**config.mk**
```make
export PLATFORM = asap7
export DESIGN_NAME = load_align_unit
export DESIGN_NICKNAME = d
export VERILOG_FILES = /design/src/rtl/load_align_unit.sv
export SDC_FILE = /design/constraint.sdc
export NUM_CORES = 1
export LEC_CHECK = 0
export ABC_AREA = 1
export BUFFER_PORTS_ARGS = -buffer_cell BUFx2_ASAP7_75t_R
export CAP_MARGIN = 20
export CORE_AREA = 0.8 0.8 13.5 13.7
export CORNER = WC
export DETAILED_ROUTE_END_ITERATION = 12
export DIE_AREA = 0 0 14.3 14.5
export PLACE_DENSITY = 0.72
export SLEW_MARGIN = 30
export SYNTH_ARGS = -nofsm -noshare
export SYNTH_HDL_FRONTEND = slang
export SYNTH_SLANG_ARGS = --single-unit
export TNS_END_PERCENT = 100
```
**constraint.sdc**
```tcl
# times in ps, capacitances in fF
create_clock -name clk -period 364 [get_ports clk]
set_input_delay 36.4 -clock clk [delete_from_list [all_inputs] [get_ports clk]]
set_output_delay 36.4 -clock clk [all_outputs]
set_load 2 [all_outputs]
```
**src/rtl/load_align_unit.sv**
```systemverilog
// Load path: word-aligned bus read via req/ack, then byte/half/word extraction with sign/zero extension.
// Latency: 2 cycles minimum for a bus access, 1 cycle for misaligned or op==00; result held until resp_ready.
module load_align_unit #(
    parameter int TIMEOUT = 255,
    parameter int TO_W    = 8
) (
    input  logic        clk,
    input  logic        reset,
    input  logic        req_valid,
    output logic        req_ready,
    input  logic [31:0] req_addr,
    input  logic [1:0]  req_op,
    input  logic        req_signed,
    output logic        bus_rd,
    output logic [31:0] bus_addr,
    input  logic        bus_ack,
    input  logic [31:0] bus_rdata,
    output logic        resp_valid,
    input  logic        resp_ready,
    output logic [31:0] resp_data,
    output logic        adel,
    output logic        bus_err
);
    localparam logic [1:0] ST_IDLE = 2'd0;
    localparam logic [1:0] ST_WAIT = 2'd1;
    localparam logic [1:0] ST_DONE = 2'd2;

    localparam logic [TO_W-1:0] CNT_LAST = TO_W'(TIMEOUT - 1);

    logic [1:0]      state_q, state_d;
    logic [1:0]      off_q, off_d;
    logic [1:0]      op_q, op_d;
    logic            sgn_q, sgn_d;
    logic            bus_rd_q, bus_rd_d;
    logic [31:0]     bus_addr_q, bus_addr_d;
    logic [31:0]     data_q, data_d;
    logic            adel_q, adel_d;
    logic            err_q, err_d;
    logic [TO_W-1:0] cnt_q, cnt_d;
    logic            misaligned;

    function automatic logic [31:0] extract(input logic [31:0] rd, input logic [1:0] off,
                                            input logic [1:0] op, input logic sgn);
        logic [7:0]  b;
        logic [15:0] h;
        logic [31:0] r;
        b = rd[{off, 3'b000} +: 8];
        h = off[1] ? rd[31:16] : rd[15:0];
        case (op)
            2'b01:   r = {{24{sgn & b[7]}}, b};
            2'b10:   r = {{16{sgn & h[15]}}, h};
            2'b11:   r = rd;
            default: r = 32'd0;
        endcase
        return r;
    endfunction

    assign misaligned = (req_op == 2'b10 && req_addr[0]) ||
                        (req_op == 2'b11 && req_addr[1:0] != 2'b00);

    always_comb begin
        state_d    = state_q;
        off_d      = off_q;
        op_d       = op_q;
        sgn_d      = sgn_q;
        bus_rd_d   = bus_rd_q;
        bus_addr_d = bus_addr_q;
        data_d     = data_q;
        adel_d     = adel_q;
        err_d      = err_q;
        cnt_d      = cnt_q;
        case (state_q)
            ST_IDLE: begin
                if (req_valid) begin
                    off_d = req_addr[1:0];
                    op_d  = req_op;
                    sgn_d = req_signed;
                    if (req_op == 2'b00) begin
                        data_d  = 32'd0;
                        state_d = ST_DONE;
                    end else if (misaligned) begin
                        data_d  = 32'd0;
                        adel_d  = 1'b1;
                        state_d = ST_DONE;
                    end else begin
                        bus_rd_d   = 1'b1;
                        bus_addr_d = {req_addr[31:2], 2'b00};
                        cnt_d      = '0;
                        state_d    = ST_WAIT;
                    end
                end
            end
            ST_WAIT: begin
                // ack takes priority over an expiring timeout in the same cycle
                if (bus_ack) begin
                    data_d   = extract(bus_rdata, off_q, op_q, sgn_q);
                    bus_rd_d = 1'b0;
                    state_d  = ST_DONE;
                end else if (cnt_q == CNT_LAST) begin
                    data_d   = 32'd0;
                    bus_rd_d = 1'b0;
                    err_d    = 1'b1;
                    state_d  = ST_DONE;
                end else begin
                    cnt_d = cnt_q + 1'b1;
                end
            end
            ST_DONE: begin
                if (resp_ready) begin
                    adel_d  = 1'b0;
                    err_d   = 1'b0;
                    state_d = ST_IDLE;
                end
            end
            default: state_d = ST_IDLE;
        endcase
    end

    always_ff @(posedge clk) begin
        if (reset) begin
            state_q    <= ST_IDLE;
            off_q      <= 2'b00;
            op_q       <= 2'b00;
            sgn_q      <= 1'b0;
            bus_rd_q   <= 1'b0;
            bus_addr_q <= 32'd0;
            data_q     <= 32'd0;
            adel_q     <= 1'b0;
            err_q      <= 1'b0;
            cnt_q      <= '0;
        end else begin
            state_q    <= state_d;
            off_q      <= off_d;
            op_q       <= op_d;
            sgn_q      <= sgn_d;
            bus_rd_q   <= bus_rd_d;
            bus_addr_q <= bus_addr_d;
            data_q     <= data_d;
            adel_q     <= adel_d;
            err_q      <= err_d;
            cnt_q      <= cnt_d;
        end
    end

    assign req_ready  = (state_q == ST_IDLE);
    assign resp_valid = (state_q == ST_DONE);
    assign bus_rd     = bus_rd_q;
    assign bus_addr   = bus_addr_q;
    assign resp_data  = data_q;
    assign adel       = adel_q;
    assign bus_err    = err_q;
endmodule

```
==> results of run 1 <==
-- routing by layer --
metal	wire [µm]	track usage
M4	178	0.0383
M5	52	0.0310
M6	0	0
M3	816	0.195
M7	0	0
M2	587	0.204
-- layout make-up --
class / count / area (µm²) / share of cell area
clock inverters: 4 / 0.656 / 0.00702
multi-input cells: 347 / 38.6 / 0.413
flip-flops and latches: 80 / 23.3 / 0.250
repair buffers: 262 / 20.7 / 0.222
clock buffers: 12 / 2.00 / 0.0214
tie cells: 2 / 0.0875 / 0.000936
well taps: 94 / 2.74 / 0.0293
inverters: 117 / 5.34 / 0.0571
-- repair_timing --
item	4_1_cts	5_1_grt
hold buffers	71	5
hold endpoints to repair	42	5
gates cloned	0	1
endpoints found under the setup margin	26	68
pin swaps	2	5
setup buffers	1	10
resized for setup	3	11
-- path summary, 6_finish.rpt --
| check | start | to | slack (ps) | cells after the start |
|---|---|---|---|---|
| hold / removal | bus_rdata[9] | resp_data[9] | 5 | 5 |
| hold reg to reg | bus_addr[7] | bus_addr[7] | 78 | 1 |
| setup reg to reg | state_q[0] | cnt_q[3] | -4 | 10 |
| setup / recovery | state_q[0] | cnt_q[3] | -4 | 10 |
-- cell usage in the layout (no fill, tap or decap), types with 5 or more instances in the layout --
cell type  instances
AOI21x1           81
BUFx2            236
BUFx3              6
BUFx4              9
BUFx6f            16
DFFHQNx1          79
INVx1            110
NAND2x1           32
NAND2x2            7
NOR2x1            24
OA21x2            17
OAI21x1          129
OAI22x1           14
OR2x2              5
OR3x1             20
-- kinds of logic after synthesis --
family                 count (synthesis)  share of synthesized area
AO/OA/AOI/OAI                        246                      0.405
buffers and inverters                162                      0.132
flip-flops                            80                      0.327
other                                  1                   0.000614
AND/OR/NAND/NOR                      101                      0.135
-- report_power, final --
group	switching [mW]	internal, mW
clock	0.0822	0.0934
sequential	0.00860	0.219
combinational	0.0892	0.0627
total	0.180	0.375
-- registers in the layout, indices dropped and copies added (netlist names), 2 cells and up --
signal	cells
resp_data	32
op_q	2
off_q	2
state_q	2
bus_addr	30
cnt_q	8
-- worst min-delay path: stages --
cell	delay [ps]
BUFx2	23
INVx1	18
OAI22x1	17
OAI21x1	19
AOI21x1	13
==> impl_metrics.toml, run 1 <==
[setup_path]
cp_top_family = "buffers and inverters"
critPathMaxFanout = 7
crit_path_max_incr_delay_ps = 86
critPathLaunchType = "flip-flop"
crit_path_end_kind = "flip-flop"
crit_required_ps = 441
slowest_stage = "DFFHQNx1"
cp_num_buf_inv = 4
path_cells = "BUFx6f, INVx6, NAND2x2, NOR2x1, OAI21x1, BUFx6f, NAND2x2, BUFx6f, NAND2x1, AOI21x1"
cp.arrival_ps = 445
worstSetupPathType = "reg2reg"
cp_common_cell = "BUFx6f"

[power]
p_per_area_nw_per_um2 = 5950
finalPower_mw = 0.556
ir_worst_vdd_uv = 2720
p_leak_nw = 1200

[drt]
route.vias.total = 5821
drt_first_pass_iters = 4
wl_per_cell_um = 1.78
drc_errors = 0
drt-total-wl_um = 1630
ant_nets = 0
drt_iter0_drc = 168
via_per_inst = 6.34

[timing]
setup-violations-final = 7
fin_tns_setup_ps = -14.7
slew_violations = 0
finalCritPeriodShare = 1.01
max_freq_ghz = 2.72
hold_slack_ps = 4.55
finalClockSkew_ps = 6.12
setup_ws_ps = -4.06
hold_viol = 0
min_period_ps = 368
slew_headroom = 0.392
worst-slew-pin-transition_ps = 194
rsz0062_at_grt = "yes"

[cells_and_area]
finalInstanceArea_um2 = 93.4
insertedDiodeCount = 0
drive_gt1_frac = 0.394
area_growth_pct = 31.1
finalNonFillerCells = 918
fillers = 824
utilization = 0.580
nets = 891

[floorplan]
die_h_um = 14.5
ios = 141
initial_core_util = 0.442
die-area_um2 = 207
rows = 47
fp.dieW_um = 14.3
coreArea_um2 = 161

[yosys]
synth_seq_cells = 80
yosysWarnings = 1
synthArstFlopShare = 0
synth_top_cell_by_area = "DFFHQNx1"
yosysMostFrequentCell = "OAI21x1"
synth_seq_area_share = 0.327
yosysUniqueCellTypes = 29
synthTopCellsByArea = "DFFHQNx1 (33%), OAI21x1 (21%), AOI21x1 (13%)"
synth.avg_cell_area_um2 = 0.121
ys_top_cells_by_count = "OAI21x1 (129), INVx1 (113), AOI21x1 (81), DFFHQNx1 (80), NAND2x1 (34)"
synthCells = 590
synth_ff_type = "DFFHQNx1"
synth_top_area_frac = 0.327
syn_area_um2 = 71.2

[clock_network]
cts_tree = "done"
clkTransAtPathRegs_ps = 41
cts_buffers = 9
clk_path_buf_depth = 2
clk_latency_ps = 97
cts-root-buf = "BUFx4"
cts_max_level = 3
clock_sinks = 80

[min_path]
hp-class = "in2reg"

[grt]
overflow = 0
grt_pass1_wl_um = 2590
grt.total_usage = 0.0961
first_global_vias = 5573
grt_max_degree = 43

[outcome]
violations = "negative setup slack"
status = "finished, violations left"

[place]
preCtsSetupSlack_ps = 0.638
placed_cell_area_um2 = 83.7
dp_cells = 814
place.port_buffers = 138
gp_congestion = 0.603
hpwl_um = 1220

[job]
drv_cap = 0
No activity file was read; power rests on OpenSTA's default activity.
==> run 2: changes to the inputs <==
CTS_BUF_LIST = BUFx4_ASAP7_75t_R BUFx8_ASAP7_75t_R   (was not set)
==> impl_metrics.toml, run 2 (synthesis results as in run 1) <==
[cells_and_area]
drive_gt1_frac = 0.395
insertedDiodeCount = 0
final_cell_mix = "BUFx2 (236), OAI21x1 (129), INVx1 (110), AOI21x1 (81), DFFHQNx1 (79)"
fillers = 831
area_growth_pct = 30.0
largest_register_ffs = 32
final_common_cell = "BUFx2"
seq_area_um2 = 23.3
multi_input_area_um2 = 38.6
nets = 890

[drt]
route.vias.total = 5790
drt_first_pass_iters = 4
ant_nets = 0
drt-total-wl_um = 1610
via_per_inst = 6.31
m2_length_um = 586
drc_errors = 0
drt_iter0_drc = 175
dr_wl_m3_um = 798
dr_wl_m4_um = 172
wl_per_cell_um = 1.76

[outcome]
violations = "negative setup slack"
status = "finished, violations left"

[timing]
slew_violations = 0
worst-slew-pin-transition_ps = 193
finalCritPeriodShare = 1.00
setup_ws_ps = -0.328
min_period_ps = 364
max_freq_ghz = 2.74
setup-violations-final = 1
fin_tns_setup_ps = -0.328
hold_viol = 0
slew_headroom = 0.398
finalClockSkew_ps = 6.74
rsz0062_at_grt = "yes"

[floorplan]
ios = 141
coreArea_um2 = 161
die-area_um2 = 207
die_h_um = 14.5
fp.dieW_um = 14.3
rows = 47
initial_core_util = 0.442

[power]
ir_worst_vdd_uv = 1860
p_leak_nw = 1180
p_per_area_nw_per_um2 = 5470
finalPower_mw = 0.507

[clock_network]
cts_tree = "done"
clk_latency_ps = 97
clock_sinks = 80
cts-root-buf = "BUFx4"
clkTransAtPathRegs_ps = 41
cts_buffers = 9
cts_max_level = 3
clk_path_buf_depth = 2

[grt]
grt_pass1_wl_um = 2590
grt.total_usage = 0.0961
grt_max_degree = 43
overflow = 0
first_global_vias = 5588

[place]
place.port_buffers = 138
gp_congestion = 0.603
hpwl_um = 1220

[setup_path]
worstSetupPathType = "reg2reg"
critPathMaxFanout = 13
crit_required_ps = 440
cp.arrival_ps = 440
crit_path_end_kind = "flip-flop"
critPathLaunchType = "flip-flop"

[job]
drv_cap = 0

[min_path]
hp-class = "in2reg"
-- run 2: layer usage --
metal  track usage  up-vias  share of wire
M7               0        -              0
M6               0        0              0
M5          0.0304        0          0.033
M4          0.0377       77           0.11
M3           0.195      343           0.50
M2           0.204     3014           0.36
M1               -     2356              -
-- run 2: worst paths after layout --
kind	slack [ps]	endpoint	start	cells after the start
worst max register to register	-0.3	state_q[1]	state_q[1]	8
worst min register to register	78	bus_addr[23]	bus_addr[23]	1
worst max-delay path	-0.3	state_q[1]	state_q[1]	8
worst min-delay path	4	resp_data[9]	bus_rdata[9]	5
-- run 2: layout make-up --
type	count	share of cell area
tie cells	2	0.000945
flip-flops and latches	80	0.252
well taps	94	0.0296
multi-input cells	347	0.417
clock inverters	7	0.00960
inverters	117	0.0578
clock buffers	9	0.00992
repair buffers	261	0.223
-- run 2: power by group --
part           switching [mW]  total (mW)  internal [mW]
registers             0.00862       0.228          0.219
logic                  0.0888       0.152         0.0627
clock network          0.0826       0.127         0.0442
-- run 2: metrics by stage --
stage	hold slack, ps	utilization	area (µm²)	setup WS, ps	instances
3_5_place_dp	74.3	0.520	83.7	0.638	814
5_1_grt	0.821	0.575	92.6	-12.5	917
6_report	4.17	0.575	92.6	-0.328	917
4_1_cts	0.429	0.565	91.0	-0.128	903
2_1_floorplan	46.8	-	71.3	-13.7	591
3_3_place_gp	73.0	0.520	83.7	8.21	814
-- run 2: timing repair --
item                                   CTS  global route
setup endpoints to repair               25            68
resized for setup                        5            13
hold buffers                            72             5
setup buffers                            1             9
pin swaps                                2            18
endpoints found under the hold margin   43             5
cloned                                   0             0
-- run 2: critical path, stage by stage, from the launching register on --
cell,delay (ps)
DFFHQNx1,98
BUFx6f,42
NAND2x2,20
NOR2x1,20
OAI21x1,28
NAND2x2,32
BUFx6f,43
OR2x2,41
AOI21x1,19
==> run 3: changes to the inputs <==
ABC_AREA = not set   (was 1)
CAP_MARGIN = 0   (was 20)
CORE_AREA = 0.8 0.8 12.9 13.1   (was 0.8 0.8 13.5 13.7)
DIE_AREA = 0 0 13.7 13.9   (was 0 0 14.3 14.5)
==> impl_metrics.toml, run 3 <==
[outcome]
status = "finished, violations left"
violations = "negative setup slack"

[floorplan]
initial_core_util = 0.436
ios = 141
coreArea_um2 = 146
die_h_um = 13.9
die-area_um2 = 190
fp.dieW_um = 13.7
rows = 45

[setup_path]
crit_required_ps = 441
cp.arrival_ps = 492
worstSetupPathType = "reg2reg"
worstSetupPathDepth = 6
critPathLaunch = "cnt_q[5]"
reg2reg_from = "cnt_q[5]"
crit_path_end_kind = "flip-flop"
rrSetupSlack_ps = -52
crit_path_max_incr_delay_ps = 89
slowest_stage = "DFFHQNx1"
cp_num_buf_inv = 1
critPathMaxFanout = 5
cp_top_family = "simple AND/OR/NAND/NOR gates"
critPathLaunchType = "flip-flop"
path_cells = "OR4x1, OR5x1, BUFx3, AO221x2, NAND2x1, AND3x1"
reg2regPathDepth = 6

[clock_network]
cts-root-buf = "BUFx4"
clkTransAtPathRegs_ps = 42
clk_latency_ps = 97
clk_path_buf_depth = 2
cts_max_level = 3
cts_buffers = 9
clock_sinks = 80
cts_tree = "done"

[timing]
hold_slack_ps = 3.51
slew_violations = 0
setup_ws_ps = -51.6
worst-slew-pin-transition_ps = 110
finalClockSkew_ps = 6.80
hold_viol = 0
min_period_ps = 416
rsz0062_at_grt = "yes"
slew_headroom = 0.655
max_freq_ghz = 2.41
setup-violations-final = 43
finalCritPeriodShare = 1.14

[drt]
dr_wl_m4_um = 157
wl_per_cell_um = 1.86
drt_iter0_drc = 102
ant_nets = 0
drc_errors = 0
via_per_inst = 6.70
m2_length_um = 526
dr_wl_m3_um = 670
route.vias.total = 5134
drt_first_pass_iters = 4
drt-total-wl_um = 1430

[yosys]
synthArstFlopShare = 0
synth_comb_area_leader = "compound AO/OA/AOI/OAI gates"
yosysMostFrequentCell = "INVx1"
yosysUniqueCellTypes = 32
synth_seq_cells = 80
syn_area_um2 = 63.8
synth_compound_area_frac = 0.259
yosysWarnings = 1
synth.avg_cell_area_um2 = 0.118
synth_ff_type = "DFFHQNx1"
ys_top_cells_by_count = "INVx1 (85), DFFHQNx1 (80), BUFx2 (78), OA211x2 (39), OR3x1 (39)"
synth-simple-area-share = 0.192
synth-xor-area-share = 0
synth_seq_area_share = 0.365
synth_top_cell_by_area = "DFFHQNx1"
synth_fa_ha_area_frac = 0
synth_top_area_frac = 0.365
synthCells = 541
synthTopCellsByArea = "DFFHQNx1 (37%), BUFx2 (8.9%), OA211x2 (7.1%)"

[power]
ir_worst_vdd_uv = 1770
p_leak_nw = 1040
finalPower_mw = 0.476
p_per_area_nw_per_um2 = 6140

[place]
gp_congestion = 0.559
hpwl_um = 1080
place.port_buffers = 138

[grt]
grt.total_usage = 0.0906
grt_max_degree = 31
overflow = 0
first_global_vias = 4897
grt_pass1_wl_um = 2260

[job]
drv_cap = 0

[cells_and_area]
fillers = 770
area_growth_pct = 21.4
nets = 743
drive_gt1_frac = 0.456
final_cell_mix = "BUFx2 (184), INVx1 (83), DFFHQNx1 (80), OA211x2 (39), OR3x1 (39)"
insertedDiodeCount = 0
final_common_cell = "BUFx2"
utilization = 0.530
largest_register_ffs = 32

[min_path]
hp-class = "in2reg"
min_from = "bus_rdata[11]"
whs_path_depth = 4
==> run 3: logic make-up after synthesis <==
logic type / after synthesis
AO/OA/AOI/OAI: 138
other: 1
AND/OR/NAND/NOR: 138
buffers and inverters: 184
flip-flops: 80
==> run 3: routing by layer <==
| layer | global-route usage | part of all wire | up-vias |
|---|---|---|---|
| M7 | 0 | 0 | - |
| M3 | 0.175 | 0.47 | 369 |
| M5 | 0.0405 | 0.050 | 0 |
| M1 | - | - | 2050 |
| M2 | 0.194 | 0.37 | 2635 |
| M4 | 0.0334 | 0.11 | 80 |
| M6 | 0 | 0 | 0 |
==> run 3: timing repair <==
item | 4_1_cts | 5_1_grt
setup buffers | 3 | 8
setup endpoints to repair | 75 | 50
gates resized for setup | 9 | 9
hold endpoints to repair | 11 | 2
hold buffers | 13 | 2
pin swaps | 1 | 10
gates cloned | 0 | 1
==> run 3: area by class of cell <==
cell class,count,area (µm²),share of cell area
tie,2,0.0875,0.00113
inverter,87,3.95,0.0510
tap,90,2.62,0.0339
timing repair buffer,215,16.9,0.219
clock buffer,9,0.919,0.0119
clock inverter,7,0.685,0.00884
sequential,80,23.3,0.301
multi-input combinational,276,29.0,0.374
==> run 3: path summary, 6_finish.rpt <==
path | to
max reg2reg | bus_rd
min reg2reg | resp_data[15]
min | resp_data[11]
max | bus_rd
==> run 3: power breakdown <==
group | internal, mW | switching, mW | total (mW) | leakage (nW)
clock network | 0.0442 | 0.0804 | 0.125 | 26.5
registers | 0.218 | 0.00463 | 0.223 | 209
logic | 0.0633 | 0.0639 | 0.128 | 805
==> run 3: worst register-to-register path, stage delays in order, from the launching register on <==
cell	delay, ps
DFFHQNx1	89
OR4x1	61
OR5x1	87
BUFx3	46
AO221x2	55
NAND2x1	19
AND3x1	39
==> run 3: through the flow <==
stage / cells / worst slack, ps / setup TNS [ps] / area, µm²
final: 766 / -51.6 / -1542 / 77.5
after floorplan: 542 / -65.7 / -1861 / 64.3
after CTS: 756 / -50.7 / -1480 / 76.5
after global placement: 724 / -46.8 / -1403 / 73.6
after global routing: 766 / -56.8 / -1933 / 77.5
after detailed placement: 724 / -55.7 / -1666 / 73.6
